### config.mk
export PLATFORM = asap7
export DESIGN_NAME = fetch_stage
export DESIGN_NICKNAME = d
export VERILOG_FILES = /design/src/rtl/fetch_stage_pkg.sv /design/src/rtl/if_id_reg.sv /design/src/rtl/fetch_stage.sv
export SDC_FILE = /design/constraint.sdc
export NUM_CORES = 1
export LEC_CHECK = 0
export ABC_AREA = 1
export BUFFER_PORTS_ARGS = -buffer_cell BUFx2_ASAP7_75t_R
export CORE_AREA = 1 1 22.2 26.6
export CORNER = BC
export CTS_CLUSTER_DIAMETER = 5
export DETAILED_ROUTE_END_ITERATION = 10
export DIE_AREA = 0 0 23.2 27.6
export GPL_ROUTABILITY_DRIVEN = 0
export PLACE_DENSITY_LB_ADDON = 0.1
export SLEW_MARGIN = 10
export SYNTH_ARGS = -nofsm -noshare
export SYNTH_HDL_FRONTEND = slang
export SYNTH_HIERARCHICAL = 1
export SYNTH_MINIMUM_KEEP_SIZE = 0
export SYNTH_SLANG_ARGS = --single-unit
### constraint.sdc
# times in ps, capacitances in fF
create_clock -name clk -period 280 [get_ports clk]
set_input_delay 14 -clock clk [delete_from_list [all_inputs] [get_ports clk]]
set_output_delay 14 -clock clk [all_outputs]
set_load 5 [all_outputs]
### src/rtl/fetch_stage_pkg.sv
// Shared definitions for the RV32 fetch stage: store opcode, bubble word
// and the fetch FSM state encoding.
package fetch_stage_pkg;

   localparam logic [6:0]  OPCODE_STORE = 7'b0100011;
   localparam logic [31:0] NOP_INST_VAL = 32'h0000_0033;

   typedef enum logic [1:0] {
      ST_ISSUE = 2'd0,
      ST_WAIT  = 2'd1,
      ST_HOLD  = 2'd2,
      ST_DROP  = 2'd3
   } fetch_state_e;

endpackage

### src/rtl/if_id_reg.sv
// IF/ID pipeline register: flush beats hold beats load, otherwise a bubble.
// Exposes the rs1/rs2/store fields the ID hazard check compares against.
module if_id_reg
   import fetch_stage_pkg::*;
#(
   parameter logic [31:0] NOP_INST = NOP_INST_VAL
) (
   input  logic        clk,
   input  logic        rst_n,
   input  logic        flush,
   input  logic        hold,
   input  logic        load,
   input  logic [31:0] load_pc,
   input  logic [31:0] load_inst,
   output logic        valid,
   output logic [31:0] pc,
   output logic [31:0] pc4,
   output logic [31:0] inst,
   output logic [4:0]  rs1,
   output logic [4:0]  rs2,
   output logic        mem_write
);

   // pc/pc4 are left untouched on bubbles; only valid and inst mark the slot empty
   always_ff @(posedge clk or negedge rst_n) begin
      if (!rst_n) begin
         valid <= 1'b0;
         pc    <= 32'd0;
         pc4   <= 32'd0;
         inst  <= NOP_INST;
      end else if (flush) begin
         valid <= 1'b0;
         inst  <= NOP_INST;
      end else if (hold) begin
         valid <= valid;
      end else if (load) begin
         valid <= 1'b1;
         pc    <= load_pc;
         pc4   <= load_pc + 32'd4;
         inst  <= load_inst;
      end else begin
         valid <= 1'b0;
         inst  <= NOP_INST;
      end
   end

   assign rs1       = valid ? inst[19:15] : 5'd0;
   assign rs2       = valid ? inst[24:20] : 5'd0;
   assign mem_write = valid && (inst[6:0] == OPCODE_STORE);

endmodule

### src/rtl/fetch_stage.sv
// Fetch stage: PC, single-outstanding-request fetch FSM with a one-entry
// skid buffer for responses that land during a stall, feeding the IF/ID register.
module fetch_stage
   import fetch_stage_pkg::*;
#(
   parameter logic [31:0] RESET_PC = 32'h0000_0000,
   parameter logic [31:0] NOP_INST = NOP_INST_VAL
) (
   input  logic        clk,
   input  logic        rst_n,
   input  logic        stall,
   input  logic        redirect_valid,
   input  logic [31:0] redirect_pc,
   output logic        imem_req,
   output logic [31:0] imem_addr,
   input  logic [31:0] imem_rdata,
   input  logic        imem_rvalid,
   output logic        if_id_valid,
   output logic [31:0] if_id_pc,
   output logic [31:0] if_id_pc4,
   output logic [31:0] if_id_inst,
   output logic [4:0]  if_id_rs1,
   output logic [4:0]  if_id_rs2,
   output logic        if_id_mem_write
);

   fetch_state_e state, state_next;
   logic [31:0]  pc, pc_next, pc_plus4;
   logic [31:0]  skid_buf;
   logic         capture;
   logic         deliver;
   logic [31:0]  deliver_inst;

   assign pc_plus4     = pc + 32'd4;
   assign imem_req     = rst_n && (state == ST_ISSUE) && !redirect_valid;
   assign imem_addr    = pc;
   assign deliver_inst = (state == ST_HOLD) ? skid_buf : imem_rdata;

   always_ff @(posedge clk or negedge rst_n) begin
      if (!rst_n) begin
         state    <= ST_ISSUE;
         pc       <= RESET_PC;
         skid_buf <= 32'd0;
      end else begin
         state <= state_next;
         pc    <= pc_next;
         if (capture) skid_buf <= imem_rdata;
      end
   end

   // Responses arriving in ISSUE or HOLD are protocol violations and are ignored
   always_comb begin
      state_next = state;
      pc_next    = pc;
      capture    = 1'b0;
      deliver    = 1'b0;
      case (state)
         ST_ISSUE: begin
            if (redirect_valid) pc_next = redirect_pc;
            else                state_next = ST_WAIT;
         end
         ST_WAIT: begin
            if (redirect_valid) begin
               pc_next    = redirect_pc;
               state_next = imem_rvalid ? ST_ISSUE : ST_DROP;
            end else if (imem_rvalid) begin
               if (!stall) begin
                  deliver    = 1'b1;
                  pc_next    = pc_plus4;
                  state_next = ST_ISSUE;
               end else begin
                  capture    = 1'b1;
                  state_next = ST_HOLD;
               end
            end
         end
         ST_HOLD: begin
            if (redirect_valid) begin
               pc_next    = redirect_pc;
               state_next = ST_ISSUE;
            end else if (!stall) begin
               deliver    = 1'b1;
               pc_next    = pc_plus4;
               state_next = ST_ISSUE;
            end
         end
         ST_DROP: begin
            if (redirect_valid) pc_next = redirect_pc;
            if (imem_rvalid)    state_next = ST_ISSUE;
         end
         default: state_next = ST_ISSUE;
      endcase
   end

   if_id_reg #(
      .NOP_INST (NOP_INST)
   ) u_if_id (
      .clk       (clk),
      .rst_n     (rst_n),
      .flush     (redirect_valid),
      .hold      (stall),
      .load      (deliver),
      .load_pc   (pc),
      .load_inst (deliver_inst),
      .valid     (if_id_valid),
      .pc        (if_id_pc),
      .pc4       (if_id_pc4),
      .inst      (if_id_inst),
      .rs1       (if_id_rs1),
      .rs2       (if_id_rs2),
      .mem_write (if_id_mem_write)
   );

endmodule

# Word level (Yosys, flattened, before mapping)
# Index checks and enable logic that the tools add are counted.
word_totals:
  elab_cells: 62
  input_bits: 69
  output_inout_bits: 141
  register_bits: 163
op_classes:
  eq_ne: 10
  n_mux: 33
  reduce_logical: 9
  addsub: 1
  bitwise_logic: 2
ops:
  columns: ["operator", "n"]
  rows:
  - ["$mux 32", 9]
  - ["$pmux 32 s3", 1]
  - ["$add 32x3->32 const B", 1]
  - ["$mux 2", 8]
  - ["$mux 1", 11]
  - ["$mux 5", 2]
  - ["$pmux 2 s4", 1]
  - ["$eq 7x6->1 const B", 1]
  - ["$ne 3x3->1 const B", 2]
  - ["$eq 2x2->1 const B", 2]
  - ["$ne 2x1->1 const B", 2]
  - ["$ne 2x2->1 const B", 2]
  - ["$reduce_and 4->1", 1]
  - ["$logic_and 1x1->1", 3]
  - ["$reduce_and 3->1", 1]
  - ["$eq 2x1->1 const B", 1]
  - ["$logic_not 2->1", 1]
  - ["$not 1->1", 2]
  - ["$pmux 1 s2", 1]
  - ["$reduce_and 2->1", 1]
  - ["$reduce_or 2->1", 1]
  - ["$logic_not 1->1", 1]

# Depth between registers and ports, before layout
# Gate-level depths: netlist of run 1.
depth:
  word_depth: 7
  ltp_mapped: 13

# Hierarchy
# The synthesis of run 1 kept the hierarchy.
modules_own_cells:
  columns: ["module", "area_each_um2", "cells_per_inst", "n_inst", "seq_area_each_um2"]
  rows:
  - ["if_id_reg", 76.487, 566, 1, 36.013]
  - ["fetch_stage", 67.039, 519, 1, 25.019]

# Least setup slack after synthesis of run 1
# Ideal clock, no wire load.
synth_path:
  path_type: "register to register"
  startpoint: "register state[1]"
  endpoint: "register u_if_id.pc4[5]"
  required_ps: 265.3
  slack_ps: -0.3
  setup_ps: 14.7
  arrival_time_ps: 265.6
  path_stages_with_launch: 13
  n_path_buf: 4
  path_cell_list: "DFFASRHQNx1 > INVx2 > NAND2x2 > AO21x1 > INVx2 > BUFx2 > AND3x1 > NAND3x2 > INVx5 > BUFx12f > BUFx6f > BUFx4f > OA21x2"
synth_between:
  elab_chain_cells: 3
  word_cells_on_any_way: 4
synth_rtl:
  columns: ["element", "line_no", "source"]
  rows:
  - ["start, declared", "fetch_stage.sv:27", "fetch_state_e state, state_next;"]
  - ["start signal, assigned", "fetch_stage.sv:45", "state <= state_next;"]
  - ["$eq 2x2->1 / $eq 2x1->1 (equally long branches)", "fetch_stage.sv:57", "case (state)"]
  - ["$pmux 1 s2 (*)", "fetch_stage.sv:57", null]
  - ["net deliver", "fetch_stage.sv:31", "logic deliver;"]
  - ["$reduce_and 3->1 (no source line) (*)", null, null]
  - ["end signal, assigned", "if_id_reg.sv:39", "pc4 <= load_pc + 32'd4;"]
  - ["end, declared", "if_id_reg.sv:17", "output logic [31:0] pc4,"]
# The timed path passes the listed nets; every way through them passes the cells marked *.
# A chain may end at the register's enable or synchronous reset.

# Worst setup path in the final report of run 1
layout_path:
  startpoint: "register state[0]"
  endpoint: "register u_if_id.pc4[9]"
# Same word-level chain as after synthesis.

==> impl_metrics.json, run 1 <==
{
  "outcome": "finished clean",
  "cp.required_ps": 334,
  "least_margin_pin_slew_ps": 175,
  "dr.pass1.iters": 4,
  "post_synth_instance_area_um2": 144,
  "netlist.top_cell.by_area": "DFFASRHQNx1_ASAP7_75t_R",
  "routedLengthm2_mm": 1.64,
  "report.final.slew_viol_count": 0,
  "drt.antenna.violating_nets": 0,
  "drive_gt1_share_pct": 37.2,
  "layout_min_cycle_time_ps": 270,
  "endpoint_kind": "flop",
  "grt_util_all_layers_pct": 7.99,
  "yosysTopAreaCellShare_pct": 42.5,
  "start_util_pct": 26.7,
  "type_of_the_most_critical_hold_path": "input port to flop",
  "rr_startpoint": "state[0]$_DFFE_PN0P_",
  "clock.fmax_ghz": 3.70,
  "synth.distinct_cells": 34,
  "crit_path_max_fanout": 26,
  "worst_path_largest_cell_delay_ps": 56,
  "cts_root_buf": "BUFx8_ASAP7_75t_R",
  "antennaDiodeCount": 0,
  "timing.critical_path.from": "state[0]$_DFFE_PN0P_",
  "number_of_buffers_added_by_the_clock_tree_synthesis_step": 17,
  "setup.reg_to_reg.worst_slack_ps": 10,
  "dr_total_vias": 11700,
  "finClkSkew_ps": 4.92,
  "ir_worst_vdd_mv": 6.41,
  "cts_htree_levels": 4,
  "clk_pin_slew_ps": 12,
  "cts.path.max_buffers": 2,
  "flops_latches_synth": 161,
  "fp-row-count": 94,
  "syn_avg_cell_area_um2": 0.132,
  "worstPathCellList": "INVx2, NAND2x2, AO21x1, INVx2, AND3x1, NAND3x2, BUFx6f, BUFx3, AND2x2, AO21x1",
  "dr.first_iter.drc_count": 253,
  "number_of_global_route_vias_before_repair": 11100,
  "nNetsFinal": 1762,
  "p_total_mw": 5.50,
  "worst_setup_path_endpoint": "u_if_id/pc4[9]$_DFFE_PN0P_",
  "wl_mm": 4.19,
  "drt_drc_violations_left": 0,
  "place.detailed.hpwl_mm": 3.12,
  "finalCritPeriodShare_pct": 96.6,
  "cp.arrival_ps": 324,
  "worst_hold_slack_ps": 4.21,
  "num-fill-cells": 2827,
  "die_height_um": 27.6,
  "critical-path-slowest-cell": "DFFASRHQNx1_ASAP7_75t_R",
  "finalHoldViolations": 0,
  "io_buffer_count": 209,
  "power_per_cell_area_nw_per_um2": 28200,
  "dieArea_um2": 640,
  "die_x_um": 23.2,
  "rr_worst_depth": 10,
  "synth.top_cells.by_area": "DFFASRHQNx1_ASAP7_75t_R, NOR2x1_ASAP7_75t_R, NAND2x1_ASAP7_75t_R",
  "timing.final.ws_setup_ps": 9.60,
  "m4RoutedLength_um": 238,
  "tns_ps": 0,
  "cts_num_sinks": 161,
  "grt_max_degree": 65,
  "placed_cells_incl_taps": 1617,
  "tritoncts": "done",
  "yosysWarningCount": 33,
  "global_route_wire_length_before_repair_mm": 6.31,
  "globalRoute.totalOverflow": 0,
  "cp-start-kind": "flop",
  "placeableCoreArea_um2": 537,
  "timing.hold.worst_path_depth": 5,
  "worstSkewPairLatency_ps": 62,
  "setup_violations": 0,
  "finalNonFillerCells": 1893,
  "max_slew_margin_pct": 45.2,
  "route.m3.wl_mm": 2.17,
  "growth_of_design_area_from_synthesis_to_finish_pct": 35.8,
  "number_of_instances_in_the_synthesized_netlist": 1085,
  "num_io_pins": 210,
  "worst-setup-path-type": "flop to flop",
  "route.detailed.vias_per_inst": 6.18,
  "seq_area_frac_synth_pct": 42.5,
  "post_drt_wl_per_cell_um": 2.21,
  "post-place-ws_ps": 14.3,
  "power.leakage_nw": 98.2,
  "max-cap-violations": 0,
  "unrepaired_setup_endpoints_after_global_routing": "no",
  "rr_endpoint": "u_if_id/pc4[9]$_DFFE_PN0P_"
}
worst min-delay path by stage:
stage / start / endpoint / slack [ps]
global placement: rst_n / u_if_id/inst[25]$_DFFE_PN0P_ / 19
CTS: redirect_pc[7] / imem_addr[7]$_DFFE_PN0P_ / 0.1
global route: redirect_pc[9] / imem_addr[9]$_DFFE_PN0P_ / 0.1
floorplan: rst_n / u_if_id/inst[0]$_DFFE_PN1P_ / -12
detailed placement: rst_n / u_if_id/inst[25]$_DFFE_PN0P_ / 19
finish: redirect_pc[9] / imem_addr[9]$_DFFE_PN0P_ / 4
per-stage QoR:
step,instance area (um^2),utilization [%]
after global placement,169,31.5
after detailed placement,169,31.5
after floorplan,150,-
after CTS,195,36.2
after global routing,195,36.3
final,195,36.3
synthesized netlist by cell type (all sizes together):
cell type	instances
XOR2	6
AOI22	4
AO22	1
TIEHI	2
NAND3	10
DFFASRHQN	161
AND4	12
AND3	3
INV	154
OAI21	54
OAI22	6
NAND2	169
BUF	55
AND5	1
AO21	101
OR2	8
OA22	2
AND2	28
AO32	28
OA21	45
OR4	1
NOR2	170
AOI21	64
state kept, by name (all words and copies together), names as in the netlist:
signal	flops
imem_addr	32
skid_buf	32
u_if_id/inst	32
u_if_id/pc	32
u_if_id/pc4	30
state	2
u_if_id/valid	1
critical path: cells and delay by family (launching register included):
kind	cells	cell delay, ps
simple gates	4	77
compound gates	2	35
flops	1	56
buf+inv	4	77
cells by family (layout without fill, tap and decap cells):
kind of cell | count (synthesis) | count (layout) | share of synthesized area, %
buffers and inverters | 209 | 670 | 8.21
XOR/XNOR | 6 | 6 | 0.670
AND/OR/NAND/NOR | 402 | 402 | 26.0
AO/OA/AOI/OAI | 305 | 305 | 22.5
flip-flops | 161 | 161 | 42.5
other | 2 | 161 | 0.0610
power by group:
part / internal [mW] / total [mW] / switching (mW) / leakage [nW]
registers: 1.30 / 1.60 / 0.292 / 18.5
logic: 1.12 / 2.80 / 1.69 / 72.5
clock network: 0.708 / 1.10 / 0.396 / 7.17
placed cells by master (no fill, tap or decap), types with 4 or more instances in the layout:
master | Yosys | final
BUFx16f_ASAP7_75t_R | 0 | 16
NAND3x1_ASAP7_75t_R | 9 | 9
NAND2x1_ASAP7_75t_R | 155 | 155
TIEHIx1_ASAP7_75t_R | 2 | 161
INVx2_ASAP7_75t_R | 6 | 6
OA21x2_ASAP7_75t_R | 45 | 45
NAND2x2_ASAP7_75t_R | 14 | 14
DFFASRHQNx1_ASAP7_75t_R | 161 | 161
BUFx8_ASAP7_75t_R | 0 | 4
AO21x1_ASAP7_75t_R | 101 | 101
OAI21x1_ASAP7_75t_R | 54 | 54
BUFx6f_ASAP7_75t_R | 4 | 7
INVx1_ASAP7_75t_R | 146 | 146
OAI22x1_ASAP7_75t_R | 6 | 6
AO32x1_ASAP7_75t_R | 28 | 28
BUFx2_ASAP7_75t_R | 34 | 451
AOI22x1_ASAP7_75t_R | 4 | 4
BUFx3_ASAP7_75t_R | 11 | 29
AND4x1_ASAP7_75t_R | 10 | 10
NOR2x1_ASAP7_75t_R | 166 | 166
BUFx12_ASAP7_75t_R | 0 | 4
XOR2x2_ASAP7_75t_R | 6 | 6
NOR2x2_ASAP7_75t_R | 4 | 4
AND2x2_ASAP7_75t_R | 28 | 28
AOI21x1_ASAP7_75t_R | 64 | 64
OR2x2_ASAP7_75t_R | 8 | 8
layer usage:
layer | global-route usage [%] | vias up | part of all wire, %
M1 | - | 4524 | -
M6 | 0 | 0 | 0
M3 | 17.2 | 440 | 52
M5 | 2.25 | 0 | 3.2
M4 | 1.83 | 124 | 5.7
M7 | 0 | - | 0
M2 | 17.5 | 6602 | 39
what timing repair did:
action	4_1_cts	5_1_grt
gates resized for setup	0	0
endpoints found under the hold margin	148	0
endpoints found under the setup margin	0	13
setup buffers	0	4
hold buffers	241	0
layout make-up:
cell class	count	area (um^2)	share of cell area, %
Tie cell	161	7.04	3.61
Timing Repair Buffer	485	36.3	18.6
Tap cell	188	5.48	2.81
Clock buffer	26	6.91	3.54
Sequential cell	161	61.0	31.3
Multi-Input combinational cell	713	70.6	36.2
Inverter	154	6.91	3.54
Clock inverter	5	0.656	0.337
Power figures use the tool's default switching activity.
==> run 2: changes to the inputs <==
--- a/config.mk
+++ b/config.mk
@@ -7,11 +7,11 @@
 export LEC_CHECK = 0
 export ABC_AREA = 1
 export BUFFER_PORTS_ARGS = -buffer_cell BUFx2_ASAP7_75t_R
-export CORE_AREA = 1 1 22.2 26.6
+export CORE_AREA = 1 1 16.6 19.9
 export CORNER = BC
 export CTS_CLUSTER_DIAMETER = 5
 export DETAILED_ROUTE_END_ITERATION = 10
-export DIE_AREA = 0 0 23.2 27.6
+export DIE_AREA = 0 0 17.6 20.9
 export GPL_ROUTABILITY_DRIVEN = 0
 export PLACE_DENSITY_LB_ADDON = 0.1
 export SLEW_MARGIN = 10
==> impl_metrics.json, run 2 (same netlist as run 1, synthesis figures left out) <==
{
  "outcome": "finished clean",
  "cts_root_buf": "BUFx4_ASAP7_75t_R",
  "number_of_global_route_vias_before_repair": 11200,
  "setup_violations": 0,
  "finalCritPeriodShare_pct": 98.8,
  "layout_min_cycle_time_ps": 277,
  "top_library_cells_by_usage_in_the_layout_fill_and_taps_aside": "BUFx2_ASAP7_75t_R, NOR2x1_ASAP7_75t_R, DFFASRHQNx1_ASAP7_75t_R, TIEHIx1_ASAP7_75t_R, NAND2x1_ASAP7_75t_R",
  "type_of_the_most_critical_hold_path": "input port to asynchronous set/reset pin",
  "drt.antenna.violating_nets": 0,
  "finalNonFillerCells": 1849,
  "clk_pin_slew_ps": 12,
  "die_height_um": 20.9,
  "m3_track_utilization_from_global_routing_pct": 26.6,
  "growth_of_design_area_from_synthesis_to_finish_pct": 33.2,
  "dr_total_vias": 11800,
  "dr.first_iter.drc_count": 197,
  "placed_cells_incl_taps": 1559,
  "timing.final.ws_setup_ps": 3.27,
  "finalCoreUtilization_pct": 66.0,
  "cp-start-kind": "flop",
  "power_per_cell_area_nw_per_um2": 26800,
  "power.leakage_nw": 95.1,
  "tritoncts": "done",
  "max-cap-violations": 0,
  "finished_cell_area_um2": 191,
  "m4RoutedLength_um": 319,
  "finalHoldViolations": 0,
  "io_buffer_count": 209,
  "routedLengthm2_mm": 1.17,
  "post_drt_wl_per_cell_um": 1.90,
  "drive_gt1_share_pct": 37.5,
  "dr.pass1.iters": 4,
  "cts_htree_levels": 4,
  "global_route_wire_length_before_repair_mm": 5.54,
  "nNetsFinal": 1767,
  "route.m3.wl_mm": 1.90,
  "worst_path_largest_cell_delay_ps": 56,
  "wl_mm": 3.51,
  "antennaDiodeCount": 0,
  "cell_area_reported_after_detailed_placement_um2": 167,
  "worstPathCellList": "INVx2, NAND2x2, AO21x1, INVx2, AND3x1, NAND3x2, INVx6, OAI21x1, NAND2x1, NOR2x1, NOR2x1",
  "dieArea_um2": 368,
  "drt_drc_violations_left": 0,
  "use_m4_pct": 2.74,
  "ir_worst_vdd_mv": 7.10,
  "cts.path.max_buffers": 2,
  "place.detailed.hpwl_mm": 2.54,
  "report.final.slew_viol_count": 0,
  "critical-path-slowest-cell": "DFFASRHQNx1_ASAP7_75t_R",
  "number_of_buffers_added_by_the_clock_tree_synthesis_step": 17,
  "cp.arrival_ps": 325,
  "finClkSkew_ps": 4.95,
  "route.detailed.vias_per_inst": 6.38,
  "worst-setup-path-type": "flop to flop",
  "crit_path_max_fanout": 34,
  "final_common_cell": "BUFx2_ASAP7_75t_R",
  "clock.fmax_ghz": 3.61,
  "grt_util_all_layers_pct": 11.7,
  "endpoint_kind": "flop",
  "cp.required_ps": 328,
  "max_slew_margin_pct": 31.5,
  "post-place-ws_ps": 9.81,
  "num_io_pins": 210,
  "worstSkewPairLatency_ps": 64,
  "p_total_mw": 5.13,
  "die_x_um": 17.6,
  "cts_num_sinks": 161,
  "least_margin_pin_slew_ps": 219,
  "busiest_layer": "M3",
  "start_util_pct": 49.5,
  "placeableCoreArea_um2": 290,
  "m2_usage_pct": 24.5,
  "globalRoute.totalOverflow": 0,
  "grt_max_degree": 65,
  "fp-row-count": 69
}
run 2: cell count changes in the layout (fill, tap and decap cells not counted), moves of 2 or more:
cell and delta:
BUFx2_ASAP7_75t_R +17, BUFx8_ASAP7_75t_R -2, BUFx16f_ASAP7_75t_R -16, BUFx3_ASAP7_75t_R -7, BUFx12_ASAP7_75t_R -4, BUFx10_ASAP7_75t_R +16
run 2: report_power, final:
| group | internal [mW] | switching [mW] |
|---|---|---|
| Combinational | 1.12 | 1.66 |
| Clock | 0.412 | 0.342 |
| Sequential | 1.30 | 0.293 |
| Total | 2.83 | 2.30 |
run 2: final cells by class:
type                       count  area, um^2
tap                          138        4.02
timing repair buffer         490        36.5
clock inverter                 7       0.831
fill                        1645        98.6
inverter                     154        6.93
sequential                   161        61.0
tie                          161        7.04
multi-input combinational    713        70.6
clock buffer                  25        4.16
run 2: final timing paths:
check                                               start                           to  slack [ps]  cells past startpoint
max in group asynchronous                           rst_n  u_if_id/inst[4]$_DFFE_PN1P_         231                      5
worst min-delay path                                rst_n    u_if_id/pc[0]$_DFFE_PN0P_           3                      5
worst min register to register  u_if_id/pc[7]$_DFFE_PN0P_    u_if_id/pc[7]$_DFFE_PN0P_          39                      1
min in group clk                                    stall         state[1]$_DFFE_PN0P_           3                      5
worst max register to register       state[1]$_DFFE_PN0P_  u_if_id/pc4[21]$_DFFE_PN0P_           3                     11
worst max-delay path                 state[1]$_DFFE_PN0P_  u_if_id/pc4[21]$_DFFE_PN0P_           3                     11
run 2: worst max-delay path: cells and delay by family, from the launching register on:
family	cells	cell delay [ps]
AND/OR/NAND/NOR	6	86
flip-flops	1	56
AO/OA/AOI/OAI	2	54
buffers and inverters	3	47
run 2: timing repair:
| action | in CTS | in global routing |
|---|---|---|
| hold buffers | 254 | 0 |
| resized for setup | 0 | 1 |
| endpoints found under the setup margin | 0 | 10 |
| endpoints found under the hold margin | 167 | 0 |
| setup buffers | 0 | 4 |
run 2: per-layer routing:
layer  share of wire (%)  vias to the layer above
M1                     -                     4535
M2                    33                     6461
M3                    54                      660
M4                   9.1                      133
M5                   3.4                        0
M6                     0                        0
M7                     0                        -
run 2: through the flow:
step,setup TNS (ps),hold WS [ps]
after CTS,0,0.335
final,0,3.01
after global placement,0,21.8
after global routing,-4.54,2.65
after floorplan,0,-11.8
after detailed placement,0,21.9
==> run 3: changes to the inputs <==
==> constraint.sdc (replaced) <==
# times in ps, capacitances in fF
create_clock -name clk -period 290 [get_ports clk]
set_input_delay 14.5 -clock clk [delete_from_list [all_inputs] [get_ports clk]]
set_output_delay 14.5 -clock clk [all_outputs]
set_load 5 [all_outputs]
==> impl_metrics.json, run 3 (same netlist as run 1, synthesis figures left out) <==
{
  "area.sequential_um2": 61.0,
  "antennaDiodeCount": 0,
  "drt_drc_violations_left": 0,
  "outcome": "finished clean",
  "dr.first_iter.drc_count": 207,
  "power.leakage_nw": 95.6,
  "tns_ps": 0,
  "io_buffer_count": 209,
  "endpoint_kind": "flop",
  "fp-row-count": 69,
  "route.m3.wl_mm": 1.88,
  "grt_util_all_layers_pct": 11.6,
  "dieArea_um2": 368,
  "placed_cells_incl_taps": 1558,
  "finished_cell_area_um2": 192,
  "cp-start-kind": "flop",
  "drt.antenna.violating_nets": 0,
  "report.final.slew_viol_count": 0,
  "number_of_global_route_vias_before_repair": 11300,
  "power_per_cell_area_nw_per_um2": 26000,
  "dr_total_vias": 11700,
  "setup_violations": 0,
  "cell_area_reported_after_detailed_placement_um2": 167,
  "route.detailed.vias_per_inst": 6.35,
  "type_of_the_most_critical_hold_path": "input port to asynchronous set/reset pin",
  "unrepaired_setup_endpoints_after_global_routing": "no",
  "finalHoldViolations": 0,
  "max-cap-violations": 0,
  "cts.path.max_buffers": 2,
  "post_drt_wl_per_cell_um": 1.87,
  "global_route_wire_length_before_repair_mm": 5.50,
  "cp_buf_inv_count": 3,
  "cp.arrival_ps": 329,
  "cts_root_buf": "BUFx4_ASAP7_75t_R",
  "crit_path_max_fanout": 46,
  "rr_startpoint": "state[0]$_DFFE_PN0P_",
  "least_margin_pin_slew_ps": 169,
  "dr.pass1.iters": 4,
  "num_io_pins": 210,
  "m4RoutedLength_um": 289,
  "growth_of_design_area_from_synthesis_to_finish_pct": 33.5,
  "layout_min_cycle_time_ps": 280,
  "wl_mm": 3.45,
  "worstSkewPairLatency_ps": 65,
  "finalCritPeriodShare_pct": 96.7,
  "critical-path-slowest-cell": "DFFASRHQNx1_ASAP7_75t_R",
  "cts_num_sinks": 161,
  "cp.required_ps": 338,
  "worst_hold_slack_ps": 1.98,
  "globalRoute.totalOverflow": 0,
  "grt_max_degree": 65,
  "die_x_um": 17.6,
  "timing.critical_path.max_delay_family": "simple AND/OR/NAND/NOR gates",
  "cts_htree_levels": 4,
  "place.detailed.hpwl_mm": 2.57,
  "worst_path_largest_cell_delay_ps": 55,
  "max_slew_margin_pct": 47.3,
  "worst-setup-path-type": "flop to flop",
  "area_of_combinational_cells_with_multiple_inputs_um2": 70.6,
  "top_library_cells_by_usage_in_the_layout_fill_and_taps_aside": "BUFx2_ASAP7_75t_R, NOR2x1_ASAP7_75t_R, DFFASRHQNx1_ASAP7_75t_R, TIEHIx1_ASAP7_75t_R, NAND2x1_ASAP7_75t_R",
  "final_common_cell": "BUFx2_ASAP7_75t_R",
  "die_height_um": 20.9,
  "tritoncts": "done",
  "clk_pin_slew_ps": 13,
  "timing.final.ws_setup_ps": 9.55,
  "start_util_pct": 49.5,
  "nNetsFinal": 1765,
  "num-fill-cells": 1704,
  "finalNonFillerCells": 1847,
  "drive_gt1_share_pct": 37.4,
  "timing.critical_path.from": "state[0]$_DFFE_PN0P_",
  "post-place-ws_ps": 10.5,
  "routedLengthm2_mm": 1.16,
  "placeableCoreArea_um2": 290,
  "p_total_mw": 4.98,
  "ir_worst_vdd_mv": 6.66,
  "clock.fmax_ghz": 3.57,
  "finClkSkew_ps": 5.04,
  "finalCoreUtilization_pct": 66.1,
  "number_of_buffers_added_by_the_clock_tree_synthesis_step": 17,
  "worstPathCellList": "INVx2, NAND2x2, AO21x1, INVx2, AND3x1, NAND3x2, INVx6, OAI21x1, NAND2x1, NOR2x1, NOR2x1"
}
run 3: final timing paths:
| check | slack [ps] | depth (start not counted) | end |
|---|---|---|---|
| worst max register to register | 10 | 11 | u_if_id/pc4[25]$_DFFE_PN0P_ |
| worst min register to register | 39 | 1 | u_if_id/pc[7]$_DFFE_PN0P_ |
| max in group asynchronous | 240 | 5 | u_if_id/inst[1]$_DFFE_PN1P_ |
| min in group clk | 3 | 6 | imem_addr[20]$_DFFE_PN0P_ |
| worst max-delay path | 10 | 11 | u_if_id/pc4[25]$_DFFE_PN0P_ |
| worst min-delay path | 2 | 5 | u_if_id/pc4[8]$_DFFE_PN0P_ |
run 3: layout make-up:
cell class / count / area share [%]
Clock buffer: 20 / 2.09
Clock inverter: 12 / 0.814
Inverter: 154 / 3.62
Multi-Input combinational cell: 713 / 36.9
Sequential cell: 161 / 31.9
Tap cell: 138 / 2.10
Tie cell: 161 / 3.68
Timing Repair Buffer: 488 / 19.0
run 3: routing by layer:
metal  vias to the layer above  share of wire, %  track usage (%)
M1                        4531                 -                -
M2                        6463                34             23.8
M3                         600                55             26.6
M4                         135               8.4             2.95
M5                           0               3.4             2.86
M6                           0                 0                0
M7                           -                 0                0
run 3: where the power goes:
group          switching [mW]  internal, mW
Clock                   0.359         0.416
Combinational            1.60          1.07
Sequential              0.283          1.26
run 3: worst reg2reg max path, stage by stage (launching register included):
cell	delay, ps
DFFASRHQNx1_ASAP7_75t_R	55
INVx2_ASAP7_75t_R	19
NAND2x2_ASAP7_75t_R	11
AO21x1_ASAP7_75t_R	20
INVx2_ASAP7_75t_R	8
AND3x1_ASAP7_75t_R	26
NAND3x2_ASAP7_75t_R	14
INVx6_ASAP7_75t_R	20
OAI21x1_ASAP7_75t_R	57
NAND2x1_ASAP7_75t_R	18
NOR2x1_ASAP7_75t_R	10
NOR2x1_ASAP7_75t_R	8
run 3: repair_timing:
action | in CTS | in global routing
setup endpoints to repair | 0 | 7
endpoints found under the hold margin | 172 | 0
gates resized for setup | 0 | 2
hold buffers | 251 | 0
setup buffers | 0 | 6
